The PDK used here is ASAP7 with modified .lib files: the timing, capacitance and power values were changed, while the .lef, .gds and wire RC files are unchanged. All results below are for the modified .lib, and differ from what the original PDK gives.

[src/rtl/quadra_pkg.sv]
// Shared types and constants for the quadra pipeline and its result buffer.
package quadra_pkg;

   localparam int QUADRA_LAT = 3;
   localparam int X_W        = 16;
   localparam int Y_W        = 16;

   typedef logic [X_W-1:0] x_t;
   typedef logic [Y_W-1:0] y_t;
   typedef logic           dv_t;
   typedef logic           ck_t;
   typedef logic           rs_t;

endpackage

[src/rtl/quadra_rx_mem.sv]
// Result storage for the rx buffer: one synchronous write port, one asynchronous read port.
module quadra_rx_mem
   import quadra_pkg::*;
#(
   parameter int DEPTH = 8
) (
   input  ck_t                      clk,
   input  logic                     we_i,
   input  logic [$clog2(DEPTH)-1:0] waddr_i,
   input  y_t                       wdata_i,
   input  logic [$clog2(DEPTH)-1:0] raddr_i,
   output y_t                       rdata_o
);

   y_t mem_q [DEPTH];

   // Storage array write; contents are deliberately left unreset.
   always_ff @(posedge clk) begin
      if (we_i) begin
         mem_q[waddr_i] <= wdata_i;
      end
   end

   assign rdata_o = mem_q[raddr_i];

endmodule

[src/rtl/quadra_rx_buffer.sv]
// Result FIFO behind the quadra pipeline with in-flight tracking and a credit output so the
// un-backpressured pipeline can never deliver into a full buffer.
module quadra_rx_buffer
   import quadra_pkg::*;
#(
   parameter int DEPTH    = 8,
   parameter int PIPE_LAT = QUADRA_LAT
) (
   input  ck_t                    clk,
   input  rs_t                    rst_b,
   input  dv_t                    x_dv_mon,
   output logic                   x_ready,
   input  y_t                     y,
   input  dv_t                    y_dv,
   output y_t                     m_data,
   output logic                   m_valid,
   input  logic                   m_ready,
   output logic [$clog2(DEPTH):0] level,
   output logic                   ovf,
   output logic                   unexp,
   input  logic                   err_clr
);

   localparam int AW = $clog2(DEPTH);
   localparam int LW = AW + 1;
   localparam int IW = $clog2(((DEPTH > PIPE_LAT) ? DEPTH : PIPE_LAT) + 1);
   localparam int SW = ((LW > IW) ? LW : IW) + 1;

   logic [AW-1:0] wr_ptr_q, wr_ptr_d;
   logic [AW-1:0] rd_ptr_q, rd_ptr_d;
   logic [LW-1:0] level_q, level_d;
   logic [IW-1:0] in_flight_q, in_flight_d;
   logic          ovf_q, ovf_d;
   logic          unexp_q, unexp_d;
   logic          m_valid_q, m_valid_d;
   y_t            m_data_q, m_data_d;
   y_t            mem_rdata_s;
   logic          full_s, rd_en_s, wr_en_s;
   logic          ovf_evt_s, unexp_evt_s;
   logic [SW-1:0] credit_sum_s;

   quadra_rx_mem #(
      .DEPTH (DEPTH)
   ) u_mem (
      .clk     (clk),
      .we_i    (wr_en_s),
      .waddr_i (wr_ptr_q),
      .wdata_i (y),
      .raddr_i (rd_ptr_d),
      .rdata_o (mem_rdata_s)
   );

   // Next-state for pointers, occupancy, in-flight count, sticky flags and output stage.
   always_comb begin
      full_s      = (level_q == LW'(DEPTH));
      rd_en_s     = m_valid_q & m_ready;
      wr_en_s     = y_dv & (~full_s | rd_en_s);
      ovf_evt_s   = y_dv & full_s & ~rd_en_s;
      unexp_evt_s = y_dv & (in_flight_q == IW'(0));

      wr_ptr_d    = wr_en_s ? (wr_ptr_q + AW'(1)) : wr_ptr_q;
      rd_ptr_d    = rd_en_s ? (rd_ptr_q + AW'(1)) : rd_ptr_q;
      level_d     = level_q + LW'(wr_en_s) - LW'(rd_en_s);
      // Saturate at zero: a result with nothing in flight is flagged, not counted.
      in_flight_d = in_flight_q + IW'(x_dv_mon) - IW'(y_dv & ~unexp_evt_s);

      ovf_d       = ovf_evt_s | (ovf_q & ~err_clr);
      unexp_d     = unexp_evt_s | (unexp_q & ~err_clr);

      m_valid_d   = (level_d != LW'(0));
      if (m_valid_d) begin
         // The new head is the word being written this cycle when it lands at the read slot.
         if (wr_en_s && (wr_ptr_q == rd_ptr_d)) begin
            m_data_d = y;
         end else begin
            m_data_d = mem_rdata_s;
         end
      end else begin
         m_data_d = m_data_q;
      end
   end

   // FIFO pointers.
   always_ff @(posedge clk or negedge rst_b) begin
      if (!rst_b) begin
         wr_ptr_q <= AW'(0);
         rd_ptr_q <= AW'(0);
      end else begin
         wr_ptr_q <= wr_ptr_d;
         rd_ptr_q <= rd_ptr_d;
      end
   end

   // Occupancy and in-flight counters.
   always_ff @(posedge clk or negedge rst_b) begin
      if (!rst_b) begin
         level_q     <= LW'(0);
         in_flight_q <= IW'(0);
      end else begin
         level_q     <= level_d;
         in_flight_q <= in_flight_d;
      end
   end

   // Sticky error flags.
   always_ff @(posedge clk or negedge rst_b) begin
      if (!rst_b) begin
         ovf_q   <= 1'b0;
         unexp_q <= 1'b0;
      end else begin
         ovf_q   <= ovf_d;
         unexp_q <= unexp_d;
      end
   end

   // Registered first-word-fall-through output stage.
   always_ff @(posedge clk or negedge rst_b) begin
      if (!rst_b) begin
         m_valid_q <= 1'b0;
         m_data_q  <= y_t'(0);
      end else begin
         m_valid_q <= m_valid_d;
         m_data_q  <= m_data_d;
      end
   end

   assign credit_sum_s = SW'(level_q) + SW'(in_flight_q);
   assign x_ready      = (credit_sum_s < SW'(DEPTH));
   assign m_valid      = m_valid_q;
   assign m_data       = m_data_q;
   assign level        = level_q;
   assign ovf          = ovf_q;
   assign unexp        = unexp_q;

endmodule

[config.mk]
export PLATFORM = asap7
export DESIGN_NAME = quadra_rx_buffer
export DESIGN_NICKNAME = d
export VERILOG_FILES = /design/src/rtl/quadra_pkg.sv /design/src/rtl/quadra_rx_mem.sv /design/src/rtl/quadra_rx_buffer.sv
export SDC_FILE = /design/constraint.sdc
export NUM_CORES = 1
export LEC_CHECK = 0
export BUFFER_PORTS_ARGS = -buffer_cell BUFx2_ASAP7_75t_R
export CORE_MARGIN = 1
export CORE_UTILIZATION = 62
export CORNER = TC
export CTS_BUF_LIST = BUFx16f_ASAP7_75t_R
export DETAILED_ROUTE_END_ITERATION = 12
export PLACE_DENSITY = 0.92
export REMOVE_ABC_BUFFERS = 1
export SKIP_CTS_REPAIR_TIMING = 1
export SLEW_MARGIN = 30
export SYNTH_ARGS = -nofsm -noshare
export SYNTH_HDL_FRONTEND = slang
export SYNTH_SLANG_ARGS = --single-unit
export TC_NLDM_LIB_FILES = /design/modified/asap7sc7p5t_AO_RVT_TT_nldm_211120.lib /design/modified/asap7sc7p5t_INVBUF_RVT_TT_nldm_220122.lib /design/modified/asap7sc7p5t_OA_RVT_TT_nldm_211120.lib /design/modified/asap7sc7p5t_SIMPLE_RVT_TT_nldm_211120.lib /design/modified/asap7sc7p5t_SEQ_RVT_TT_nldm_220123.lib
[constraint.sdc]
# times in ps, capacitances in fF
create_clock -name clk -period 400 [get_ports clk]
set_clock_uncertainty 10 [all_clocks]
set_input_delay 40 -clock clk [delete_from_list [all_inputs] [get_ports clk]]
set_output_delay 40 -clock clk [all_outputs]
set_load 2 [all_outputs]
[asap7_excerpts/config.mk]
# Some lines of asap7/config.mk
# A value set with ?= is a default, which the design's own settings replace.
export DONT_USE_CELLS          = *x1p*_ASAP7* *xp*_ASAP7*
export DONT_USE_CELLS          += SDF* ICG*
export MIN_ROUTING_LAYER       ?= M2
export MIN_CLK_ROUTING_LAYER   ?= M4
export MAX_ROUTING_LAYER       ?= M7
[asap7_excerpts/tech.lef]
# Some lines of asap7/lef/asap7_tech_1x_201209.lef
LAYER M2
  TYPE ROUTING ;
  DIRECTION HORIZONTAL ;
  WIDTH 0.018 ;
  PITCH 0.045 0.036 ;
END M2
LAYER M3
  TYPE ROUTING ;
  DIRECTION VERTICAL ;
  PITCH 0.036 ;
  WIDTH 0.018 ;
END M3
LAYER M4
  TYPE ROUTING ;
  DIRECTION HORIZONTAL ;
  PITCH 0.048 ;
  WIDTH 0.024 ;
END M4
LAYER M5
  TYPE ROUTING ;
  DIRECTION VERTICAL ;
  PITCH 0.048 ;
  WIDTH 0.024 ;
END M5
LAYER M6
  TYPE ROUTING ;
  DIRECTION HORIZONTAL ;
  PITCH 0.064 ;
  WIDTH 0.032 ;
END M6
LAYER M7
  TYPE ROUTING ;
  DIRECTION VERTICAL ;
  PITCH 0.064 ;
  WIDTH 0.032 ;
  TYPE ROUTING ;
  DIRECTION VERTICAL ;
END M7
# Some lines of asap7/lef/asap7sc7p5t_28_R_1x_220121a.lef
SITE asap7sc7p5t
  CLASS CORE ;
  SIZE 0.054 BY 0.270 ;
END asap7sc7p5t
[asap7_excerpts/setRC.tcl]
# Some lines of asap7/setRC.tcl
# kohm/um and fF/um, for estimates until the routed wires are extracted.
set_layer_rc -layer M2 -resistance 4.62311E-02 -capacitance 1.84542E-01
set_layer_rc -layer M3 -resistance 3.63251E-02 -capacitance 1.53955E-01
set_layer_rc -layer M4 -resistance 2.03083E-02 -capacitance 1.89434E-01
set_layer_rc -layer M5 -resistance 1.93005E-02 -capacitance 1.71593E-01
set_layer_rc -layer M6 -resistance 1.18619E-02 -capacitance 1.76146E-01
set_layer_rc -layer M7 -resistance 1.25311E-02 -capacitance 1.47030E-01
set_wire_rc -signal -resistance 3.23151E-02 -capacitance 1.73323E-01
set_wire_rc -clock -resistance 5.13971E-02 -capacitance 1.44549E-01
[asap7_excerpts/modified/cells.lib]
/* modified .lib (not the original values) */
/* Excerpt of the modified library that the flow read. Cells: for some kinds of gate, the type with
   the most total area after synthesis of the first run. Some cells of the worst setup path after
   layout of the first run are included. Delay tables are given for some arcs of that path, cut to
   the rows and columns near its slews and loads. Of an arc's conditions, only those that set its
   delay on the path are kept. The other tables are samples, cut to their first index points. All
   files have the units and conditions of the first. Other cells, attributes and tables are omitted.
   */
/* /design/modified/asap7sc7p5t_AO_RVT_TT_nldm_211120.lib (modified) */
library (asap7sc7p5t_AO_RVT_TT_nldm_211120) {
  delay_model : table_lookup;
  capacitive_load_unit (1,ff);
  leakage_power_unit : "1pW";
  time_unit : "1ps";
  voltage_unit : "1V";
  input_threshold_pct_fall : 50;
  input_threshold_pct_rise : 50;
  nom_voltage : 0.7;
  output_threshold_pct_fall : 50;
  output_threshold_pct_rise : 50;
  slew_lower_threshold_pct_fall : 10;
  slew_lower_threshold_pct_rise : 10;
  slew_upper_threshold_pct_fall : 90;
  slew_upper_threshold_pct_rise : 90;
  lu_table_template (delay_template_7x7_x1) {
    variable_1 : input_net_transition;
    variable_2 : total_output_net_capacitance;
  }
  cell (AO21x1_ASAP7_75t_R) {
    area : 0.08748;
    leakage_power () {
      value : 109.2;
    }
    pin (Y) {
      direction : output;
      function : "(A1 * A2) + (B)";
    }
    pin (A1) {
      direction : input;
      capacitance : 0.761754;
      rise_capacitance : 0.761754;
      fall_capacitance : 0.750046;
    }
    pin (A2) {
      direction : input;
      capacitance : 0.780927;
      rise_capacitance : 0.780927;
      fall_capacitance : 0.780366;
    }
    pin (B) {
      direction : input;
      capacitance : 0.78191;
      rise_capacitance : 0.773379;
      fall_capacitance : 0.78191;
    }
  }
  cell (AO221x2_ASAP7_75t_R) {
    area : 0.16038;
    pin (Y) {
      direction : output;
      function : "(A1 * A2) + (B1 * B2) + (C)";
      timing () {
        related_pin : "B1";
        timing_sense : positive_unate;
        timing_type : combinational;
        when : "(A1 * !A2 * B2 * !C)";
        cell_rise (delay_template_7x7_x1) {
          index_1 ("5, 10");
          index_2 ("1.44, 2.88, 5.76");
          values ( \
            "17.1729, 19.7639, 24.0489", \
            "18.0537, 20.6425, 24.9262" \
          );
        }
      }
    }
    pin (A1) {
      direction : input;
      capacitance : 0.64575;
      rise_capacitance : 0.636224;
      fall_capacitance : 0.64575;
    }
    pin (A2) {
      direction : input;
      capacitance : 0.598874;
      rise_capacitance : 0.596149;
      fall_capacitance : 0.598874;
    }
    pin (B1) {
      direction : input;
      capacitance : 0.709056;
      rise_capacitance : 0.708797;
      fall_capacitance : 0.709056;
    }
    pin (B2) {
      direction : input;
      capacitance : 0.664061;
      rise_capacitance : 0.664061;
      fall_capacitance : 0.656511;
    }
    pin (C) {
      direction : input;
      capacitance : 0.659358;
      rise_capacitance : 0.650349;
      fall_capacitance : 0.659358;
    }
  }
}
/* /design/modified/asap7sc7p5t_INVBUF_RVT_TT_nldm_220122.lib (modified) */
library (asap7sc7p5t_INVBUF_RVT_TT_nldm_211120) {
  lu_table_template (delay_template_7x7_x1) {
    variable_1 : input_net_transition;
    variable_2 : total_output_net_capacitance;
  }
  cell (BUFx2_ASAP7_75t_R) {
    area : 0.0729;
    leakage_power () {
      value : 222.374;
    }
    pin (Y) {
      direction : output;
      function : "A";
    }
    pin (A) {
      direction : input;
      capacitance : 0.502222;
      rise_capacitance : 0.502222;
      fall_capacitance : 0.502176;
    }
  }
  cell (BUFx6f_ASAP7_75t_R) {
    area : 0.1458;
    pin (Y) {
      direction : output;
      function : "A";
      timing () {
        related_pin : "A";
        timing_sense : positive_unate;
        timing_type : combinational;
        cell_fall (delay_template_7x7_x1) {
          index_1 ("10, 20, 40");
          index_2 ("46.08, 92.16");
          values ( \
            "39.357, 62.3973", \
            "42.5496, 65.5455", \
            "48.2757, 71.3871" \
          );
        }
      }
    }
    pin (A) {
      direction : input;
      capacitance : 1.1307;
      rise_capacitance : 1.12959;
      fall_capacitance : 1.1307;
    }
  }
  cell (INVx1_ASAP7_75t_R) {
    area : 0.04374;
    leakage_power () {
      value : 63.4369;
    }
    pin (Y) {
      direction : output;
      function : "!A";
      timing () {
        related_pin : "A";
        timing_sense : negative_unate;
        timing_type : combinational;
        cell_rise (delay_template_7x7_x1) {
          index_1 ("5, 10");
          index_2 ("0.72, 1.44, 2.88");
          values ( \
            "4.835, 6.88887, 10.9028", \
            "6.08955, 8.13113, 12.119" \
          );
        }
      }
    }
    pin (A) {
      direction : input;
      capacitance : 0.607529;
      rise_capacitance : 0.607529;
      fall_capacitance : 0.607254;
    }
  }
}
/* /design/modified/asap7sc7p5t_OA_RVT_TT_nldm_211120.lib (modified) */
library (asap7sc7p5t_OA_RVT_TT_nldm_211120) {
  lu_table_template (delay_template_7x7_x1) {
    variable_1 : input_net_transition;
    variable_2 : total_output_net_capacitance;
  }
  power_lut_template (power_template_7x7_x1) {
    variable_1 : input_transition_time;
    variable_2 : total_output_net_capacitance;
  }
  cell (OA211x2_ASAP7_75t_R) {
    area : 0.11664;
    leakage_power () {
      value : 164.784;
    }
    pin (Y) {
      direction : output;
      function : "(A1 * B * C) + (A2 * B * C)";
      internal_power () {
        related_pin : "C";
        when : "(!A1 * A2 * B)";
        rise_power (power_template_7x7_x1) {
          index_1 ("5, 10, 20");
          index_2 ("1.44, 2.88");
          values ( \
            "0.16603, 0.171484", \
            "0.164291, 0.169868", \
            "0.163053, 0.168202" \
          );
        }
      }
    }
    pin (A1) {
      direction : input;
      capacitance : 0.600353;
      rise_capacitance : 0.594241;
      fall_capacitance : 0.600353;
    }
    pin (A2) {
      direction : input;
      capacitance : 0.635797;
      rise_capacitance : 0.635481;
      fall_capacitance : 0.635797;
    }
    pin (B) {
      direction : input;
      capacitance : 0.484389;
      rise_capacitance : 0.484389;
      fall_capacitance : 0.476685;
    }
    pin (C) {
      direction : input;
      capacitance : 0.497478;
      rise_capacitance : 0.497478;
      fall_capacitance : 0.486903;
    }
  }
  cell (OA22x2_ASAP7_75t_R) {
    area : 0.1458;
    pin (Y) {
      direction : output;
      function : "(A1 * B1) + (A1 * B2) + (A2 * B1) + (A2 * B2)";
      timing () {
        related_pin : "B1";
        timing_sense : positive_unate;
        timing_type : combinational;
        when : "(A1 * !A2 * !B2)";
        cell_fall (delay_template_7x7_x1) {
          index_1 ("5, 10, 20");
          index_2 ("1.44, 2.88, 5.76");
          values ( \
            "19.0215, 21.7117, 26.079", \
            "19.9992, 22.6884, 27.0558", \
            "21.8948, 24.5799, 28.9478" \
          );
        }
      }
    }
    pin (A1) {
      direction : input;
      capacitance : 0.673099;
      rise_capacitance : 0.66491;
      fall_capacitance : 0.673099;
    }
    pin (A2) {
      direction : input;
      capacitance : 0.720611;
      rise_capacitance : 0.720611;
      fall_capacitance : 0.719891;
    }
    pin (B1) {
      direction : input;
      capacitance : 0.615187;
      rise_capacitance : 0.615089;
      fall_capacitance : 0.615187;
    }
    pin (B2) {
      direction : input;
      capacitance : 0.682231;
      rise_capacitance : 0.682231;
      fall_capacitance : 0.673869;
    }
  }
}
/* /design/modified/asap7sc7p5t_SIMPLE_RVT_TT_nldm_211120.lib (modified) */
library (asap7sc7p5t_SIMPLE_RVT_TT_nldm_211120) {
  lu_table_template (delay_template_7x7_x1) {
    variable_1 : input_net_transition;
    variable_2 : total_output_net_capacitance;
  }
  power_lut_template (power_template_7x7_x1) {
    variable_1 : input_transition_time;
    variable_2 : total_output_net_capacitance;
  }
  cell (AND4x1_ASAP7_75t_R) {
    area : 0.10206;
    leakage_power () {
      value : 134.507;
    }
    pin (Y) {
      direction : output;
      function : "(A * B * C * D)";
      timing () {
        related_pin : "A";
        timing_sense : positive_unate;
        timing_type : combinational;
        cell_rise (delay_template_7x7_x1) {
          index_1 ("5, 10");
          index_2 ("0.72, 1.44, 2.88");
          values ( \
            "27.4728, 31.776, 39.0577", \
            "28.6503, 32.9903, 40.2184" \
          );
        }
      }
      internal_power () {
        related_pin : "D";
        rise_power (power_template_7x7_x1) {
          index_1 ("5, 10, 20");
          index_2 ("0.72, 1.44, 2.88");
          values ( \
            "0.120501, 0.124767, 0.130342", \
            "0.116694, 0.120841, 0.126323", \
            "0.111608, 0.11557, 0.120881" \
          );
        }
      }
    }
    pin (A) {
      direction : input;
      capacitance : 0.790845;
      rise_capacitance : 0.789306;
      fall_capacitance : 0.790845;
    }
    pin (B) {
      direction : input;
      capacitance : 0.734853;
      rise_capacitance : 0.734853;
      fall_capacitance : 0.719755;
    }
    pin (C) {
      direction : input;
      capacitance : 0.730574;
      rise_capacitance : 0.730574;
      fall_capacitance : 0.713;
    }
    pin (D) {
      direction : input;
      capacitance : 0.755146;
      rise_capacitance : 0.755146;
      fall_capacitance : 0.737887;
    }
  }
  cell (FAx1_ASAP7_75t_R) {
    area : 0.20412;
    leakage_power () {
      value : 288.577;
    }
    pin (CON) {
      direction : output;
      function : "(!A * !B) + (!A * !CI) + (!B * !CI)";
      timing () {
        related_pin : "A";
        timing_sense : negative_unate;
        timing_type : combinational;
        cell_rise (delay_template_7x7_x1) {
          index_1 ("5, 10");
          index_2 ("0.72, 1.44, 2.88");
          values ( \
            "14.1834, 18.344, 26.6198", \
            "15.3648, 19.5652, 27.8308" \
          );
        }
      }
    }
    pin (SN) {
      direction : output;
      function : "(A * B * !CI) + (A * !B * CI) + (!A * B * CI) + (!A * !B * !CI)";
    }
    pin (A) {
      direction : input;
      capacitance : 2.24716;
      rise_capacitance : 2.24265;
      fall_capacitance : 2.24716;
    }
    pin (B) {
      direction : input;
      capacitance : 2.45595;
      rise_capacitance : 2.45491;
      fall_capacitance : 2.45595;
    }
    pin (CI) {
      direction : input;
      capacitance : 1.83819;
      rise_capacitance : 1.83553;
      fall_capacitance : 1.83819;
    }
  }
  cell (NAND2x1_ASAP7_75t_R) {
    area : 0.08748;
    leakage_power () {
      value : 114.044;
    }
    pin (Y) {
      direction : output;
      function : "(!A) + (!B)";
      timing () {
        related_pin : "A";
        timing_sense : negative_unate;
        timing_type : combinational;
        cell_rise (delay_template_7x7_x1) {
          index_1 ("5, 10");
          index_2 ("0.72, 1.44");
          values ( \
            "6.33003, 8.13819", \
            "7.37642, 9.24394" \
          );
        }
      }
    }
    pin (A) {
      direction : input;
      capacitance : 0.970379;
      rise_capacitance : 0.970379;
      fall_capacitance : 0.934892;
    }
    pin (B) {
      direction : input;
      capacitance : 0.970524;
      rise_capacitance : 0.969066;
      fall_capacitance : 0.970524;
    }
  }
  cell (NOR2x1_ASAP7_75t_R) {
    area : 0.08748;
    leakage_power () {
      value : 73.8565;
    }
    pin (Y) {
      direction : output;
      function : "(!A * !B)";
      timing () {
        related_pin : "A";
        timing_sense : negative_unate;
        timing_type : combinational;
        cell_rise (delay_template_7x7_x1) {
          index_1 ("5, 10, 20");
          index_2 ("0.72, 1.44, 2.88");
          values ( \
            "5.69764, 7.42002, 10.8131", \
            "6.6207, 8.35668, 11.7674", \
            "8.08626, 10.018, 13.447" \
          );
        }
      }
    }
    pin (A) {
      direction : input;
      capacitance : 1.34182;
      rise_capacitance : 1.29142;
      fall_capacitance : 1.34182;
    }
    pin (B) {
      direction : input;
      capacitance : 1.36302;
      rise_capacitance : 1.36302;
      fall_capacitance : 1.35971;
    }
  }
  cell (OR4x1_ASAP7_75t_R) {
    area : 0.10206;
    leakage_power () {
      value : 166.106;
    }
    pin (Y) {
      direction : output;
      function : "(A) + (B) + (C) + (D)";
      timing () {
        related_pin : "B";
        timing_sense : positive_unate;
        timing_type : combinational;
        cell_fall (delay_template_7x7_x1) {
          index_1 ("10, 20, 40");
          index_2 ("0.72, 1.44");
          values ( \
            "22.2738, 24.8434", \
            "23.6479, 26.2106", \
            "26.5714, 29.1256" \
          );
        }
      }
    }
    pin (A) {
      direction : input;
      capacitance : 0.733295;
      rise_capacitance : 0.733295;
      fall_capacitance : 0.728773;
    }
    pin (B) {
      direction : input;
      capacitance : 0.678782;
      rise_capacitance : 0.665521;
      fall_capacitance : 0.678782;
    }
    pin (C) {
      direction : input;
      capacitance : 0.673766;
      rise_capacitance : 0.660546;
      fall_capacitance : 0.673766;
    }
    pin (D) {
      direction : input;
      capacitance : 0.697695;
      rise_capacitance : 0.682394;
      fall_capacitance : 0.697695;
    }
  }
  cell (TIEHIx1_ASAP7_75t_R) {
    area : 0.04374;
    leakage_power () {
      value : 1.08727;
    }
    pin (H) {
      direction : output;
      function : "1";
    }
  }
  cell (XNOR2x2_ASAP7_75t_R) {
    area : 0.16038;
    leakage_power () {
      value : 272.018;
    }
    pin (Y) {
      direction : output;
      function : "(A * B) + (!A * !B)";
      timing () {
        related_pin : "A";
        timing_sense : positive_unate;
        timing_type : combinational;
        when : "B";
        cell_rise (delay_template_7x7_x1) {
          index_1 ("5, 10");
          index_2 ("1.44, 2.88");
          values ( \
            "15.6409, 18.2805", \
            "16.4655, 19.1048" \
          );
        }
      }
    }
    pin (A) {
      direction : input;
      capacitance : 1.08937;
      rise_capacitance : 1.0846;
      fall_capacitance : 1.08937;
    }
    pin (B) {
      direction : input;
      capacitance : 1.05319;
      rise_capacitance : 1.05319;
      fall_capacitance : 0.936062;
    }
  }
}
/* /design/modified/asap7sc7p5t_SEQ_RVT_TT_nldm_220123.lib (modified) */
library (asap7sc7p5t_SEQ_RVT_TT_nldm_220123) {
  lu_table_template (delay_template_7x7) {
    variable_1 : input_net_transition;
    variable_2 : total_output_net_capacitance;
  }
  power_lut_template (passive_power_template_7x1) {
    variable_1 : input_transition_time;
  }
  cell (DFFASRHQNx1_ASAP7_75t_R) {
    area : 0.37908;
    pin (QN) {
      direction : output;
      function : "IQN";
      timing () {
        related_pin : "CLK";
        timing_sense : non_unate;
        timing_type : rising_edge;
        cell_fall (delay_template_7x7) {
          index_1 ("10, 20");
          index_2 ("2.88, 5.76");
          values ( \
            "59.293, 70.8421", \
            "62.1833, 73.7344" \
          );
        }
      }
    }
    pin (CLK) {
      direction : input;
      capacitance : 0.569366;
      rise_capacitance : 0.569366;
      fall_capacitance : 0.567148;
    }
    pin (D) {
      direction : input;
      capacitance : 0.690865;
      rise_capacitance : 0.690865;
      fall_capacitance : 0.687269;
    }
    pin (RESETN) {
      direction : input;
      capacitance : 0.909942;
      rise_capacitance : 0.909942;
      fall_capacitance : 0.906909;
    }
    pin (SETN) {
      direction : input;
      capacitance : 1.32772;
      rise_capacitance : 1.32501;
      fall_capacitance : 1.32772;
    }
    ff (IQN,IQNN) {
      clear : "!SETN";
      clocked_on : "CLK";
      next_state : "!D";
      preset : "!RESETN";
    }
  }
  cell (DFFHQNx1_ASAP7_75t_R) {
    area : 0.2916;
    leakage_power () {
      value : 303.253;
    }
    pin (QN) {
      direction : output;
      function : "IQN";
    }
    pin (CLK) {
      direction : input;
      capacitance : 0.583925;
      rise_capacitance : 0.583594;
      fall_capacitance : 0.583925;
      internal_power () {
        when : "(!D * !QN)";
        fall_power (passive_power_template_7x1) {
          index_1 ("5, 10, 20");
          values ( \
            "0.677128, 0.673078, 0.666117" \
          );
        }
      }
    }
    pin (D) {
      direction : input;
      capacitance : 0.687351;
      rise_capacitance : 0.687351;
      fall_capacitance : 0.683518;
    }
    ff (IQN,IQNN) {
      clocked_on : "CLK";
      next_state : "!D";
    }
  }
}
The following results are with the modified .lib, not the original.
Cells and area after synthesis of the first run, for the excerpt's cell types
instances and area
  cell                           number  total area (sq um)
  DFFHQNx1                       128     37.325
  OA211x2                        132     15.396
  AND4x1                         137     13.982
  DFFASRHQNx1                    33      12.510
  BUFx2                          148     10.789
  NOR2x1                         97      8.486
  AO21x1                         95      8.311
  OR4x1                          69      7.042
  NAND2x1                        56      4.899
  OA22x2                         32      4.666
  INVx1                          57      2.493
  XNOR2x2                        11      1.764
  AO221x2                        8       1.283
  FAx1                           2       0.408
  BUFx6f                         2       0.292
  TIEHIx1                        1       0.044
  types not in the excerpt (21)  111     13.603
  all cells                      1119    143.292

Cell delays on the worst setup path of the routed design of the first run
Extracted parasitics: loads include the wires, and delays are computed at the effective capacitance, not at the whole load.

launch
  path type = reg2reg
  launch clock arrival = 57.0 ps

arc by arc
  cell         timing arc  transitions   wire delay to the input (ps)  input slew (ps)  fanout  output load (fF)  arc delay (ps)
  DFFASRHQNx1  CLK to QN   rise to fall  0.0                           12.1             3       3.74              63.3
  BUFx6f       A to Y      fall to fall  0.2                           38.6             66      55.37             39.1
  BUFx3        A to Y      fall to fall  2.7                           73.1             70      56.47             69.7
  OA211x2      A2 to Y     fall to fall  41.3                          182.8            1       0.74              50.7
  OR4x1        B to Y      fall to fall  0.0                           12.6             1       1.08              23.9
  OA22x2       B1 to Y     fall to fall  0.2                           10.5             1       1.04              19.3
  NAND2x1      A to Y      fall to rise  0.1                           9.4              1       0.84              7.5
  AO221x2      B1 to Y     rise to rise  0.1                           8.6              1       0.85              16.7

end of the path
  data arrival time = 391.8 ps
  required time = 427.4 ps
  setup slack = 35.5 ps

The following results are with the modified .lib, not the original.
==> results of run 1 <==
cells in the final DEF, fill, tap and decap left out, types with 2 or more instances in the layout:
master,synthesis,final
FAx1,2,2
OA22x2,32,32
TIEHIx1,1,33
AO21x1,95,95
AO32x1,2,2
OR2x2,3,3
NAND2x1,56,56
INVx2,0,4
AO221x1,8,8
OA21x2,39,39
OAI21x1,2,2
BUFx6f,2,11
INVx3,0,5
OR3x1,8,8
BUFx2,148,50
INVx4,0,4
AND2x2,7,7
XNOR2x2,11,11
AO221x2,8,8
INVx1,57,57
NOR2x1,97,97
OR4x1,69,69
OA31x2,2,2
AOI211x1,17,17
XOR2x2,2,2
MAJx2,2,2
AND4x1,137,137
BUFx3,0,24
DFFASRHQNx1,33,33
DFFHQNx1,128,128
BUFx16f,0,17
OA211x2,132,132
AND3x1,10,10
final cells by class:
| type | instances | area [µm²] | area share |
|---|---|---|---|
| Multi-Input combinational cell | 749 | 79.7 | 0.528 |
| Sequential cell | 161 | 49.8 | 0.330 |
| Timing Repair Buffer | 85 | 7.35 | 0.0487 |
| Clock buffer | 17 | 5.45 | 0.0361 |
| Tap cell | 112 | 3.27 | 0.0216 |
| Inverter | 57 | 2.55 | 0.0169 |
| Tie cell | 33 | 1.44 | 0.00956 |
| Clock inverter | 15 | 1.34 | 0.00889 |
cells by family (layout without fill, tap and decap cells):
logic type,count (synthesis),count (layout)
DFF,161,161
adders and majority gates,4,4
xor gates and xnor gates,13,13
buffers and inverters,208,174
other,1,33
AOI/OAI and AO/OA,340,340
and+or+nand+nor,392,392
through the flow:
step                      setup TNS [ps]  instances  cell area [µm²]  power, mW  hold slack [ps]
final                                  0       1229              151       3.80            0.756
after global routing                   0       1229              151       3.89             1.19
after CTS                              0       1223              151       3.78            -14.6
after detailed placement               0       1191              144       3.24             41.5
after global placement                 0       1191              144       3.21             41.2
after floorplan                  -110533       1000              133       2.99             11.8
worst max-delay path: stages, from the launching register on:
cell and delay, ps:
DFFASRHQNx1 63, BUFx6f 39, BUFx3 70, OA211x2 51, OR4x1 24, OA22x2 19, NAND2x1 8, AO221x2 17
worst paths after layout:
kind | slack, ps | endpoint | depth (start not counted) | startpoint
setup reg to reg | 36 | m_data[12] | 7 | m_valid
min in group asynchronous | 6 | in_flight_q[0] | 1 | rst_b
setup / recovery | 36 | m_data[12] | 7 | m_valid
max in group asynchronous | 331 | m_data[6] | 1 | rst_b
hold reg to reg | 42 | ovf | 2 | ovf
hold / removal | 0.8 | u_mem.mem_q[2][13] | 2 | y[13]
cells in the mapped netlist:
cell / instances / share of area
BUFx2: 148 / 0.075
AND4x1: 137 / 0.098
OA211x2: 132 / 0.11
DFFHQNx1: 128 / 0.26
NOR2x1: 97 / 0.059
AO21x1: 95 / 0.058
OR4x1: 69 / 0.049
INVx1: 57 / 0.017
NAND2x1: 56 / 0.034
OA21x2: 39 / 0.028
DFFASRHQNx1: 33 / 0.087
OA22x2: 32 / 0.033
AOI211x1: 17 / 0.021
XNOR2x2: 11 / 0.012
AND3x1: 10 / 0.0061
AO221x1: 8 / 0.0081
AO221x2: 8 / 0.0090
OR3x1: 8 / 0.0049
AND2x2: 7 / 0.0043
OR2x2: 3 / 0.0018
AO32x1: 2 / 0.0016
BUFx6f: 2 / 0.0020
FAx1: 2 / 0.0028
MAJx2: 2 / 0.0018
OA31x2: 2 / 0.0031
OAI21x1: 2 / 0.0016
XOR2x2: 2 / 0.0022
AND2x4: 1 / 0.0010
AND5x2: 1 / 0.0020
AO211x2: 1 / 0.0016
AO31x2: 1 / 0.0016
BUFx4f: 1 / 0.00081
NOR3x1: 1 / 0.0011
OAI22x1: 1 / 0.0010
OR3x2: 1 / 0.00071
OR5x1: 1 / 0.00081
TIEHIx1: 1 / 0.00031
routing by layer:
layer	wire length [µm]	part of all wire
M3	1550	0.51
M7	0	0
M4	459	0.15
M5	63	0.021
M2	961	0.32
M6	2	0.00066
sequential cells by signal (all words and copies together), names as in the netlist:
name	flops
ovf	1
rd_ptr_q	3
wr_ptr_q	3
m_data	16
unexp	1
level	4
u_mem.mem_q	128
in_flight_q	4
m_valid	1
power breakdown:
part	total, mW	switching [mW]	internal [mW]
logic	1.90	0.926	0.977
registers	1.36	0.261	1.09
clock network	0.540	0.235	0.305
total	3.80	1.42	2.38
==> results.sh, run 1 <==
export IMPL_grt_usage=0.122
export IMPL_drt_iter0_markers=378
export IMPL_syn_area_um2=143
export IMPL_avgRoutedWirePerCell_um=2.48
export IMPL_ys_ff_latch=161
export IMPL_drt_pass1_iterations=4
export IMPL_clk_pin_slew_ps=14
export IMPL_cts_root_buffer="BUFx16f"
export IMPL_row_count=56
export IMPL_synth_adder_area_share=0.00468
export IMPL_fp_dieH_um=17.2
export IMPL_ant_nets=0
export IMPL_synth_xor_area_frac=0.0146
export IMPL_worstSetupPathType="flop to flop"
export IMPL_synth_comb_area_leader="compound AO/OA/AOI/OAI gates"
export IMPL_overflow=0
export IMPL_wirelength_mm=3.04
export IMPL_area_growth_pct=5.35
export IMPL_vias=11300
export IMPL_clock_sinks=161
export IMPL_synth_compound_area_frac=0.274
export IMPL_period_share=0.911
export IMPL_start_util=0.625
export IMPL_outcome="finished with violations"
export IMPL_setup_ws_ps=35.5
export IMPL_syn_inst=1119
export IMPL_chipWidth_um=17.2
export IMPL_drv_cap=0
export IMPL_design_core_area_um2=229
export IMPL_dpl_hpwl_mm=1.77
export IMPL_cp_required_ps=427
export IMPL_clockBufferDepth=2
export IMPL_die_area_um2=296
export IMPL_cts_htree_levels=4
export IMPL_grt_max_degree=105
export IMPL_slew_headroom=-0.0948
export IMPL_hold_class="primary input to flop"
export IMPL_drv_slew=42
export IMPL_vdd_ir_drop_max_uv=9440
export IMPL_antenna_cells=0
export IMPL_place_congestion=0.565
export IMPL_hold_viol=0
export IMPL_grt_busiest_layer="M2"
export IMPL_nets=1128
export IMPL_gr_usage_m3=0.251
export IMPL_grt_pass1_wl_mm=4.81
export IMPL_routed_via_density=9.19
export IMPL_start_kind="flop"
export IMPL_drc=0
export IMPL_synth_cell_types=37
export IMPL_grt_pass1_vias=9689
export IMPL_postLayoutCoreUtil=0.658
export IMPL_boundaryPins=46
export IMPL_fmax_mhz=2740
export IMPL_post_place_ws_ps=56.2
export IMPL_cts_buffers_inserted=17
export IMPL_io_buffers=45
export IMPL_rsz0062_at_grt="false"
export IMPL_grt_m2_usage=0.282
export IMPL_power_density_nw_per_um2=25200
export IMPL_crit_path_max_fanout=70
export IMPL_period_needed_ps=364
export IMPL_use_m4=0.0308
export IMPL_endpoint_kind="flop"
export IMPL_yosysSeqAreaShare=0.348
export IMPL_drive_above_1_share=0.322
export IMPL_critical_path_arrival_ps=392
export IMPL_yosysWarnings=1
export IMPL_fill_cells=1068
export IMPL_p_leak_nw=157
export IMPL_syn_avg_cell_area_um2=0.128
export IMPL_cts_tree="built"
export IMPL_yosys_area_share_simple=0.263
export IMPL_insertion_delay_ps=59
export IMPL_worstMarginPinSlew_ps=350
export IMPL_violations="slew limit"
export IMPL_final_setup_viol_count=0
Power figures use the tool's default switching activity.
==> run 2: changes to the inputs <==
Settings changed: CORE_UTILIZATION 62 to 50, PLACE_DENSITY 0.92 to 0.79.
The following results are with the modified .lib, not the original.
==> run 2 against run 1 <==
  * The flow now finishes without violations
  * Core utilization down 12 points
  * Global-route usage shrank 1.8 points
  * First-iteration DRC count grew 17%
  * Non-clock buffer count is 10 lower
  * Combinational power barely moved
  * Critical path type unchanged
  * Highest routed layer is now M5
==> results.sh, run 2 (synthesis gave the netlist of run 1 again) <==
export IMPL_final_common_cell="AND4x1"
export IMPL_cts_buffers_inserted=17
export IMPL_place_congestion=0.557
export IMPL_drc=0
export IMPL_worstSetupPathType="flop to flop"
export IMPL_final_setup_viol_count=0
export IMPL_vdd_ir_drop_max_uv=7030
export IMPL_routed_via_density=8.99
export IMPL_dpl_hpwl_mm=1.76
export IMPL_cp_required_ps=426
export IMPL_grt_max_degree=130
export IMPL_start_util=0.506
export IMPL_clock_sinks=161
export IMPL_endpoint_kind="flop"
export IMPL_period_share=0.944
export IMPL_wirelength_mm=3.11
export IMPL_dp_cells=1196
export IMPL_hold_viol=0
export IMPL_registers_top_by_ff_count="u_mem.mem_q"
export IMPL_drive_above_1_share=0.318
export IMPL_hold_class="primary input to flop"
export IMPL_outcome="completed"
export IMPL_grt_pass1_wl_mm=4.88
export IMPL_nets=1118
export IMPL_antenna_cells=0
export IMPL_fmax_mhz=2650
export IMPL_period_needed_ps=378
export IMPL_drv_cap=0
export IMPL_worstMarginPinSlew_ps=281
export IMPL_drt_pass1_iterations=4
export IMPL_insertion_delay_ps=56
export IMPL_m4RoutedLength_um=385
export IMPL_p_leak_nw=155
export IMPL_die_area_um2=358
export IMPL_io_buffers=45
export IMPL_final_cell_mix="137 x AND4x1, 132 x OA211x2, 128 x DFFHQNx1, 97 x NOR2x1, 95 x AO21x1"
export IMPL_area_growth_pct=5.61
export IMPL_r2r_slack_ps=22
export IMPL_largest_reg_flops=128
export IMPL_clk_pin_slew_ps=15
export IMPL_grt_usage=0.104
export IMPL_start_kind="flop"
export IMPL_rsz0062_at_grt="false"
export IMPL_row_count=62
export IMPL_postLayoutCoreUtil=0.535
export IMPL_overflow=0
export IMPL_grt_pass1_vias=9382
export IMPL_design_core_area_um2=283
export IMPL_slew_headroom=0.121
export IMPL_clockBufferDepth=2
export IMPL_drv_slew=0
export IMPL_fp_dieH_um=18.9
export IMPL_cts_htree_levels=4
export IMPL_crit_path_max_fanout=129
export IMPL_ant_nets=0
export IMPL_power_density_nw_per_um2=25300
export IMPL_vias=11100
export IMPL_critical_path_arrival_ps=403
export IMPL_drt_iter0_markers=441
export IMPL_cts_root_buffer="BUFx16f"
export IMPL_layout_cells_non_filler=1231
export IMPL_chipWidth_um=18.9
export IMPL_cts_tree="built"
export IMPL_avgRoutedWirePerCell_um=2.53
export IMPL_wl_m3_mm=1.53
export IMPL_wirelength_m2_mm=1.13
export IMPL_boundaryPins=46
-- run 2: cell count changes in the layout (fill, tap and decap cells not counted), moves of 2 or more --
cell       previous run  this run
BUFx2                50        47
BUFx3                24        22
BUFx6f               11         6
CKINVDCx8             0         4
INVx1                57        55
INVx3                 5         1
INVx5                 1         3
-- run 2: path summary, 6_finish.rpt --
| kind | end | cells after the start | startpoint |
|---|---|---|---|
| worst max-delay path | m_data[15] | 7 | rd_ptr_q[0] |
| worst min-delay path | u_mem.mem_q[0][2] | 2 | y[2] |
| worst max register to register | m_data[15] | 7 | rd_ptr_q[0] |
| worst min register to register | unexp | 2 | unexp |
| max in group asynchronous | m_data[0] | 1 | rst_b |
| min in group asynchronous | in_flight_q[1] | 1 | rst_b |
-- run 2: critical path, stage by stage (launching register included) --
cell,delay (ps)
DFFASRHQNx1,77
INVx2,17
BUFx6f,33
OA211x2,76
OR4x1,22
OA22x2,19
NAND2x1,8
AO221x1,15
-- run 2: final cells by class --
type,count,area (µm²)
well taps,124,3.62
clock inverters,15,2.48
repair buffers,75,6.23
inverters,57,2.55
multi-input cells,749,79.7
clock buffers,17,5.45
tie cells,33,1.44
fillers,1388,132
flip-flops and latches,161,49.8
-- run 2: where the power goes --
group	total, mW	internal, mW	switching [mW]
combinational	1.90	0.973	0.928
clock	0.572	0.317	0.255
sequential	1.35	1.09	0.260
total	3.83	2.38	1.44
-- run 2: per-layer routing --
metal  share of wire  up-vias  track usage
M7                 0        -            0
M5             0.021        0       0.0233
M2              0.36     6026        0.250
M1                 -     4074            -
M6                 0        0            0
M4              0.12       74       0.0258
M3              0.49      896        0.205
-- run 2: stage by stage --
stage / TNS [ps] / total power, mW / hold WS, ps / area (µm²) / setup slack, ps
floorplan: -110533 / 2.99 / 11.8 / 133 / -749
global placement: 0 / 3.23 / 41.6 / 143 / 46.0
detailed placement: 0 / 3.25 / 41.9 / 143 / 43.0
CTS: 0 / 3.81 / -14.4 / 151 / 42.9
global route: 0 / 3.93 / 0.406 / 151 / 35.5
finish: 0 / 3.83 / 2.17 / 151 / 22.2
==> run 3: changes to the inputs <==
Settings changed: CORE_ASPECT_RATIO set to 1.25.
The following results are with the modified .lib, not the original.
==> run 3 against run 2 <==
  * Fmax is 2.9% lower
  * Die area increased by 0.12%
  * Worst setup slack lost 11 ps
  * Critical path type unchanged
  * Critical endpoint is now m_data[4]
  * Largest cell class unchanged
==> results.sh, run 3 (synthesis gave the netlist of run 1 again) <==
export IMPL_vias=11000
export IMPL_antenna_cells=0
export IMPL_final_setup_viol_count=0
export IMPL_grt_max_degree=130
export IMPL_drc=0
export IMPL_worstReg2RegEnd="m_data[4]"
export IMPL_reg2reg_depth=7
export IMPL_vdd_ir_drop_max_uv=10200
export IMPL_chipWidth_um=17.1
export IMPL_post_place_ws_ps=51.4
export IMPL_start_kind="flop"
export IMPL_period_share=0.973
export IMPL_p_comb_frac=0.501
export IMPL_critical_path_arrival_ps=413
export IMPL_r2r_start="m_valid"
export IMPL_setup_ws_ps=10.9
export IMPL_power_density_nw_per_um2=25200
export IMPL_dp_cells=1210
export IMPL_drt_pass1_iterations=4
export IMPL_crit_chain="BUFx6f -> BUFx3 -> OA211x2 -> OR4x1 -> OA22x2 -> NAND2x1 -> AO221x2"
export IMPL_grt_pass1_wl_mm=4.94
export IMPL_slew_headroom=0.306
export IMPL_wl_m3_mm=1.66
export IMPL_r2r_slack_ps=11
export IMPL_grt_usage=0.104
export IMPL_switching_share=0.375
export IMPL_wirelength_m2_mm=1.07
export IMPL_m4RoutedLength_um=349
export IMPL_ant_nets=0
export IMPL_worstSetupPathType="flop to flop"
export IMPL_fp_dieH_um=20.9
export IMPL_io_buffers=45
export IMPL_nets=1117
export IMPL_cts_htree_levels=4
export IMPL_insertion_delay_ps=56
export IMPL_clockPowerShare=0.141
export IMPL_row_count=69
export IMPL_fmax_mhz=2570
export IMPL_area_growth_pct=5.02
export IMPL_drv_slew=0
export IMPL_crit_path_max_fanout=71
export IMPL_final_cell_mix="137 x AND4x1, 132 x OA211x2, 128 x DFFHQNx1, 97 x NOR2x1, 95 x AO21x1"
export IMPL_holdWs_ps=2.81
export IMPL_design_core_area_um2=281
export IMPL_pwr_share_seq=0.357
export IMPL_avgRoutedWirePerCell_um=2.52
export IMPL_overflow=0
export IMPL_cts_tree="built"
export IMPL_clockBufferDepth=2
export IMPL_cts_root_buffer="BUFx16f"
export IMPL_critPathMaxStageDelay_ps=72
export IMPL_die_area_um2=359
export IMPL_grt_pass1_vias=9795
export IMPL_endpoint_kind="flop"
export IMPL_final_common_cell="AND4x1"
export IMPL_slowest_stage="BUFx3"
export IMPL_final_area_um2=150
export IMPL_clock_sinks=161
export IMPL_tns_ps=0
export IMPL_hold_viol=0
export IMPL_period_needed_ps=389
export IMPL_cts_buffers_inserted=17
export IMPL_hold_class="primary input to flop"
export IMPL_registers_top_by_ff_count="u_mem.mem_q"
export IMPL_placed_area_um2=144
export IMPL_min_delay_path_depth=2
export IMPL_rsz0062_at_grt="false"
export IMPL_cp_required_ps=424
export IMPL_drive_above_1_share=0.316
export IMPL_worstMarginPinSlew_ps=222
export IMPL_worstHoldStart="y[12]"
export IMPL_dpl_hpwl_mm=1.78
export IMPL_routed_via_density=8.82
export IMPL_largest_reg_flops=128
export IMPL_min_to="u_mem.mem_q[2][12]"
export IMPL_drv_cap=0
export IMPL_boundaryPins=46
export IMPL_place_congestion=0.547
export IMPL_switchingPower_mw=1.42
export IMPL_outcome="completed"
export IMPL_clk_pin_slew_ps=13
export IMPL_layout_cells_non_filler=1244
export IMPL_start_util=0.511
export IMPL_p_int_mw=2.37
export IMPL_p_leak_nw=154
export IMPL_wirelength_mm=3.13
export IMPL_drt_iter0_markers=538
run 3: changes by cell type in the layout (fill, tap and decap cells not counted), sizes merged:
cell     delta
BUF         -1
INV         +5
CKINVDC     -5
run 3: metal layers:
layer / part of all wire / GRT usage
M7: 0 / 0
M6: 0 / 0
M5: 0.020 / 0.0205
M4: 0.11 / 0.0217
M3: 0.53 / 0.224
M2: 0.34 / 0.237
run 3: power groups by stage:
stage                     registers (mW)  clock network (mW)  logic [mW]
after floorplan                     1.40                   0        1.58
after CTS                           1.35               0.538        1.89
after global placement              1.36                   0        1.86
final                               1.35               0.536        1.90
after global routing                1.37               0.552        1.97
after detailed placement            1.36                   0        1.88
run 3: worst max-delay path by stage:
stage / start / cells past startpoint / slack, ps / end
floorplan: m_valid / 6 / -749 / u_mem.mem_q[2][10]
global placement: m_valid / 7 / 55 / m_data[4]
detailed placement: level[2] / 10 / 51 / m_data[10]
CTS: level[2] / 10 / 46 / m_data[11]
global route: m_valid / 7 / 14 / m_data[4]
finish: m_valid / 7 / 11 / m_data[4]
run 3: per-stage QoR:
stage / utilization / power [mW]
floorplan: - / 2.99
global placement: 0.512 / 3.22
detailed placement: 0.512 / 3.25
CTS: 0.536 / 3.78
global route: 0.536 / 3.89
finish: 0.536 / 3.79
run 3: worst max-delay path, delay by kind of cell (launching register included):
| kind | cells | cell delay, ps |
|---|---|---|
| flip-flops | 1 | 60 |
| AO/OA/AOI/OAI | 3 | 86 |
| buffers and inverters | 2 | 113 |
| AND/OR/NAND/NOR | 2 | 31 |
run 3: area by class of cell:
cell class,instances,area [µm²]
clock buffers,17,5.45
clock inverters,15,1.12
fillers,1410,130
inverters,57,2.55
multi-input cells,749,79.7
flip-flops and latches,161,49.8
well taps,138,4.02
tie cells,33,1.44
repair buffers,74,6.33
